$ cat src/rtl/branch_predictor_if.sv
// Fetch-lookup, ID-update and statistics bundle shared by
// the branch predictor and the pipeline.
interface branch_predictor_if #(
  parameter int ADDR_W = 32,
  parameter int STAT_W = 16
);
  logic [ADDR_W-1:0] if_pc;
  logic              pred_taken;
  logic [ADDR_W-1:0] pred_target;
  logic              upd_valid;
  logic [ADDR_W-1:0] upd_pc;
  logic              upd_taken;
  logic [ADDR_W-1:0] upd_target;
  logic              upd_pred_taken;
  logic [ADDR_W-1:0] upd_pred_target;
  logic              mispredict;
  logic [ADDR_W-1:0] redirect_pc;
  logic [STAT_W-1:0] stat_branches;
  logic [STAT_W-1:0] stat_mispredicts;

  modport master (
    output if_pc, upd_valid, upd_pc, upd_taken,
    output upd_target, upd_pred_taken, upd_pred_target,
    input  pred_taken, pred_target, mispredict, redirect_pc,
    input  stat_branches, stat_mispredicts
  );

  modport slave (
    input  if_pc, upd_valid, upd_pc, upd_taken,
    input  upd_target, upd_pred_taken, upd_pred_target,
    output pred_taken, pred_target, mispredict, redirect_pc,
    output stat_branches, stat_mispredicts
  );
endinterface

$ cat src/rtl/branch_predictor.sv
// Direct-mapped BTB with 2-bit saturating direction counters
// and saturating branch/mispredict statistics.
module branch_predictor #(
  parameter int ADDR_W  = 32,
  parameter int ENTRIES = 16,
  parameter int STAT_W  = 16
) (
  input logic clk,
  input logic reset,
  branch_predictor_if.slave bus
);
  localparam int IDX_W = $clog2(ENTRIES);
  localparam int TAG_W = ADDR_W - IDX_W - 2;

  logic              valid_q [ENTRIES];
  logic [TAG_W-1:0]  tag_q   [ENTRIES];
  logic [ADDR_W-1:0] tgt_q   [ENTRIES];
  logic [1:0]        ctr_q   [ENTRIES];
  logic [STAT_W-1:0] branches_q;
  logic [STAT_W-1:0] mispred_q;

  logic [IDX_W-1:0]  rd_idx;
  logic [IDX_W-1:0]  wr_idx;
  logic [TAG_W-1:0]  rd_tag;
  logic [TAG_W-1:0]  wr_tag;
  logic              rd_hit;
  logic              wr_hit;
  logic              mispred;
  logic [ADDR_W-1:0] rd_seq;
  logic [ADDR_W-1:0] wr_seq;

  assign rd_idx = bus.if_pc[IDX_W+1:2];
  assign rd_tag = bus.if_pc[ADDR_W-1:IDX_W+2];
  assign wr_idx = bus.upd_pc[IDX_W+1:2];
  assign wr_tag = bus.upd_pc[ADDR_W-1:IDX_W+2];
  assign rd_seq = bus.if_pc + ADDR_W'(4);
  assign wr_seq = bus.upd_pc + ADDR_W'(4);

  assign rd_hit = valid_q[rd_idx] && (tag_q[rd_idx] == rd_tag);
  assign wr_hit = valid_q[wr_idx] && (tag_q[wr_idx] == wr_tag);

  assign bus.pred_taken  = rd_hit & ctr_q[rd_idx][1];
  assign bus.pred_target = bus.pred_taken ? tgt_q[rd_idx] : rd_seq;

  assign mispred = bus.upd_valid &
    ((bus.upd_taken != bus.upd_pred_taken) |
     (bus.upd_taken & (bus.upd_target != bus.upd_pred_target)));

  assign bus.mispredict  = mispred;
  assign bus.redirect_pc = !bus.upd_valid ? '0 :
                           bus.upd_taken ? bus.upd_target : wr_seq;

  assign bus.stat_branches    = branches_q;
  assign bus.stat_mispredicts = mispred_q;

  // Tags and targets are left stale on reset; valid gates them.
  always_ff @(posedge clk) begin
    if (reset) begin
      for (int i = 0; i < ENTRIES; i++) begin
        valid_q[i] <= 1'b0;
        ctr_q[i]   <= 2'b01;
      end
      branches_q <= '0;
      mispred_q  <= '0;
    end else begin
      if (bus.upd_valid) begin
        unique case (1'b1)
          wr_hit && bus.upd_taken: begin
            if (ctr_q[wr_idx] != 2'b11)
              ctr_q[wr_idx] <= ctr_q[wr_idx] + 2'b01;
            tgt_q[wr_idx] <= bus.upd_target;
          end
          wr_hit && !bus.upd_taken: begin
            if (ctr_q[wr_idx] != 2'b00)
              ctr_q[wr_idx] <= ctr_q[wr_idx] - 2'b01;
          end
          !wr_hit && bus.upd_taken: begin
            valid_q[wr_idx] <= 1'b1;
            tag_q[wr_idx]   <= wr_tag;
            tgt_q[wr_idx]   <= bus.upd_target;
            ctr_q[wr_idx]   <= 2'b10;
          end
          default: ;
        endcase
      end
      if (bus.upd_valid && branches_q != '1)
        branches_q <= branches_q + STAT_W'(1);
      if (mispred && mispred_q != '1)
        mispred_q <= mispred_q + STAT_W'(1);
    end
  end
endmodule

$ cat src/flat_wrapper.sv
// flat-port wrapper written by rule: the top's interface ports become plain ports
module branch_predictor_flat 
#(
  parameter int ADDR_W  = 32,
  parameter int ENTRIES = 16,
  parameter int STAT_W  = 16
)
  (clk, reset, bus_if_pc, bus_upd_valid, bus_upd_pc, bus_upd_taken, bus_upd_target, bus_upd_pred_taken, bus_upd_pred_target, bus_pred_taken, bus_pred_target, bus_mispredict, bus_redirect_pc, bus_stat_branches, bus_stat_mispredicts);
  branch_predictor_if #(.ADDR_W(ADDR_W), .STAT_W(STAT_W)) bus_i ();
  input logic clk;
  input logic reset;
  input wire logic [$bits(bus_i.if_pc)-1:0] bus_if_pc;
  input wire logic [$bits(bus_i.upd_valid)-1:0] bus_upd_valid;
  input wire logic [$bits(bus_i.upd_pc)-1:0] bus_upd_pc;
  input wire logic [$bits(bus_i.upd_taken)-1:0] bus_upd_taken;
  input wire logic [$bits(bus_i.upd_target)-1:0] bus_upd_target;
  input wire logic [$bits(bus_i.upd_pred_taken)-1:0] bus_upd_pred_taken;
  input wire logic [$bits(bus_i.upd_pred_target)-1:0] bus_upd_pred_target;
  output wire logic [$bits(bus_i.pred_taken)-1:0] bus_pred_taken;
  output wire logic [$bits(bus_i.pred_target)-1:0] bus_pred_target;
  output wire logic [$bits(bus_i.mispredict)-1:0] bus_mispredict;
  output wire logic [$bits(bus_i.redirect_pc)-1:0] bus_redirect_pc;
  output wire logic [$bits(bus_i.stat_branches)-1:0] bus_stat_branches;
  output wire logic [$bits(bus_i.stat_mispredicts)-1:0] bus_stat_mispredicts;
  assign bus_i.if_pc = bus_if_pc;
  assign bus_i.upd_valid = bus_upd_valid;
  assign bus_i.upd_pc = bus_upd_pc;
  assign bus_i.upd_taken = bus_upd_taken;
  assign bus_i.upd_target = bus_upd_target;
  assign bus_i.upd_pred_taken = bus_upd_pred_taken;
  assign bus_i.upd_pred_target = bus_upd_pred_target;
  assign bus_pred_taken = bus_i.pred_taken;
  assign bus_pred_target = bus_i.pred_target;
  assign bus_mispredict = bus_i.mispredict;
  assign bus_redirect_pc = bus_i.redirect_pc;
  assign bus_stat_branches = bus_i.stat_branches;
  assign bus_stat_mispredicts = bus_i.stat_mispredicts;
  branch_predictor #(.ADDR_W(ADDR_W), .ENTRIES(ENTRIES), .STAT_W(STAT_W)) u_core (.clk(clk), .reset(reset), .bus(bus_i));
endmodule
$ cat config.mk
export PLATFORM = asap7
export DESIGN_NAME = branch_predictor_flat
export DESIGN_NICKNAME = d
export VERILOG_FILES = /design/src/rtl/branch_predictor_if.sv /design/src/rtl/branch_predictor.sv /design/src/flat_wrapper.sv
export SDC_FILE = /design/constraint.sdc
export NUM_CORES = 1
export LEC_CHECK = 0
export BUFFER_PORTS_ARGS = -buffer_cell BUFx2_ASAP7_75t_R
export CAP_MARGIN = 20
export CORE_UTILIZATION = 27
export CORNER = BC
export CTS_CLUSTER_SIZE = 8
export DETAILED_ROUTE_END_ITERATION = 6
export HOLD_SLACK_MARGIN = 8.0
export PLACE_DENSITY = 0.44
export SLEW_MARGIN = 5
export SYNTH_ARGS = -nofsm -noshare
export SYNTH_HDL_FRONTEND = slang
export SYNTH_SLANG_ARGS = --single-unit
$ cat constraint.sdc
# times in ps, capacitances in fF
create_clock -name clk -period 570 [get_ports clk]
set_input_delay 85.5 -clock clk [delete_from_list [all_inputs] [get_ports clk]]
set_output_delay 85.5 -clock clk [all_outputs]
set_load 5 [all_outputs]
==> impl_metrics.toml <==
[timing]
slew_headroom = 0.0636
hold_violations = 0
slew_violations = 0
post-route-period-util = 1.01
fin_skew_ps = 13.1
worst_pin_slew_ps = 300
max_freq_mhz = 1740
worst_slack_ps = -3.84
finalCriticalPeriod_ps = 574
finalSetupViolations = 24

[clock_network]
cts_htree_levels = 4
clk_latency_ps = 98
cts_root_buf = "BUFx16f"
cts.sink_count = 1008
cts_tree = "built"
cts_inserted_buffers = 151
clk_path_buf_depth = 4
clkTransAtPathRegs_ps = 8

[final_layout]
utilization = 0.302
drive_above_1_share = 0.281
antenna_cells = 0
final_area_um2 = 930
syn_to_final_growth_pct = 11.2
nets = 7277

[critical_path]
arrival_ps = 488
crit_family = "simple AND/OR/NAND/NOR gates"
crit_path_start = "bus_if_pc[4]"
path_max_fanout = 27
path_cells = "BUFx4f > INVx4 > BUFx16f > OA211x2 > OR3x1 > AO21x2 > NAND2x1 > OAI22x1 > OR5x1 > OR4x1 > BUFx6f > BUFx12f > AND5x1 > OR3x1 > BUFx3"
worstSetupStartpointType = "input pin"
reg2reg_from = "u_core.tag_q[11][18]"
critPathMostFrequentCell = "OR3x1"
cp_data_required_time_ps = 485
crit_slowest_cell = "OA211x2"
max_stage_delay_ps = 61
path_class = "in2out"
worst_setup_path_end_kind = "primary output"
cp_num_buf_inv = 6

[global_route]
grtUsageTotal = 0.112
grt_overflow = 0
grt_max_degree = 111
grt_pass1_vias = 56358
grt_pass1_wl_um = 43000

[floorplan]
pin_count = 231
initial_core_util = 0.272
rows = 205
die_w_um = 57.7
dieHeight_um = 57.7
dieArea_mm2 = 0.00332
core-area_mm2 = 0.00308

[run_status]
status = "finished, violations left"
violations = "setup timing"

[yosys]
synth.distinct_cells = 49
synthFlopType = "DFFHQNx1"
synth_common_cells = "AO21x1 (1,015), DFFHQNx1 (1,008), NOR2x1 (769), NAND2x1 (748), BUFx2 (604)"
synthCells = 7043
yosys.area.top_type = "DFFHQNx1"
synth_top_cell_area_share = 0.352
synth_area_per_cell_um2 = 0.119
synthesis.area_um2 = 836
synthMostInstantiatedCell = "AO21x1"
synth-seq-cells = 1008
syn_nets = 7176
yosys_warnings = 1
synth_area_leaders = "DFFHQNx1 (35%), AO21x1 (11%), OA211x2 (8.2%)"
async_flop_share = 0
ys_seq_area_frac = 0.352

[placement]
numPortBuffers = 230
dpl-instance-area_um2 = 858
place_congestion = 0.607
hpwl_um = 22500

[route]
antenna_left = 0
routed_wl_um = 32600
drc_errors = 0
wl_per_cell_um = 4.20
dr.pass1.iters = 5
num_vias = 68561
vias_per_cell = 8.83
drt-initial-drc-count = 1576

[pwr]
p_per_area_mw_per_mm2 = 11400
cellLeakagePower_nw = 629
ir_drop_uv = 4320

[min_path]
worstHoldStart = "bus_upd_target[8]"
hold_class = "in2reg"

[flow_run]
cap_viol_max_count = 0
routing by layer:
layer  share of wire  GRT usage  wire length (um)
M7                 0          0                 0
M6                 0          0                 0
M5             0.028     0.0209               926
M4              0.10     0.0348              3260
M3              0.47      0.223             15300
M2              0.40      0.264             13100
registers in the layout, summed over array words and instances (netlist names):
name / cells
u_core.bus.stat_branches: 16
u_core.bus.stat_mispredicts: 16
u_core.ctr_q: 32
u_core.tag_q: 416
u_core.tgt_q: 512
u_core.valid_q: 16
logic make-up after synthesis:
group                     synth area share
AOI/OAI and AO/OA                    0.263
DFF                                  0.352
and+or+nand+nor                      0.274
buffers and inverters               0.0919
xor gates and xnor gates            0.0200
area by class of cell:
type	count	area, um2
Fill cell	14111	2150
Multi-Input combinational cell	4775	466
Sequential cell	1008	294
Clock buffer	153	64.9
Timing Repair Buffer	615	60.5
Inverter	593	26.2
Tap cell	617	18.0
Clock inverter	2	0.292
cells in the final DEF (no fill, tap or decap), drive strengths merged:
cell type	count
AND2	173
AND3	301
AND4	42
AND5	14
AO21	1055
AO211	4
AO22	42
AO221	33
AO222	2
AO31	4
AO32	40
AO33	6
AOI21	19
AOI211	11
AOI22	17
AOI221	7
BUF	768
DFFHQN	1008
INV	595
NAND2	753
NAND3	6
NOR2	769
NOR3	22
OA21	199
OA211	585
OA22	4
OA31	1
OA33	9
OAI21	79
OAI22	6
OR2	78
OR3	276
OR4	80
OR5	34
XNOR2	60
XOR2	44
path summary, 6_finish.rpt:
kind | endpoint | cells after the start | slack (ps)
worst max-delay path | bus_pred_target[5] | 15 | -4
worst min-delay path | u_core.tgt_q[13][8] | 2 | 29
worst max register to register | u_core.tag_q[9][21] | 13 | 147
worst min register to register | u_core.valid_q[0] | 1 | 39
where the power goes:
part	switching, mW	internal [mW]	leakage, nW
registers	0.398	3.44	147
clock network	1.28	3.44	67.9
logic	0.956	1.11	414
per-stage QoR:
stage	hold slack (ps)	cells	worst slack, ps	total power, mW	setup TNS (ps)
5_1_grt	20.7	7763	-1.61	10.9	-3.26
4_1_cts	9.20	7728	1.52	10.6	0
3_3_place_gp	38.1	7562	-18.4	5.92	-362
6_report	29.5	7763	-3.84	10.6	-46.3
3_5_place_dp	38.3	7562	-11.5	5.92	-198
2_1_floorplan	36.1	7043	49.6	5.58	0
timing repair:
action,4_1_cts,5_1_grt
pin swaps,3,15
gates resized for setup,12,36
hold buffers,8,0
endpoints found under the setup margin,27,32
hold endpoints to repair,22,0
gates cloned,2,7
setup buffers,1,26
Note: power is estimated with default switching activity, not from simulation.
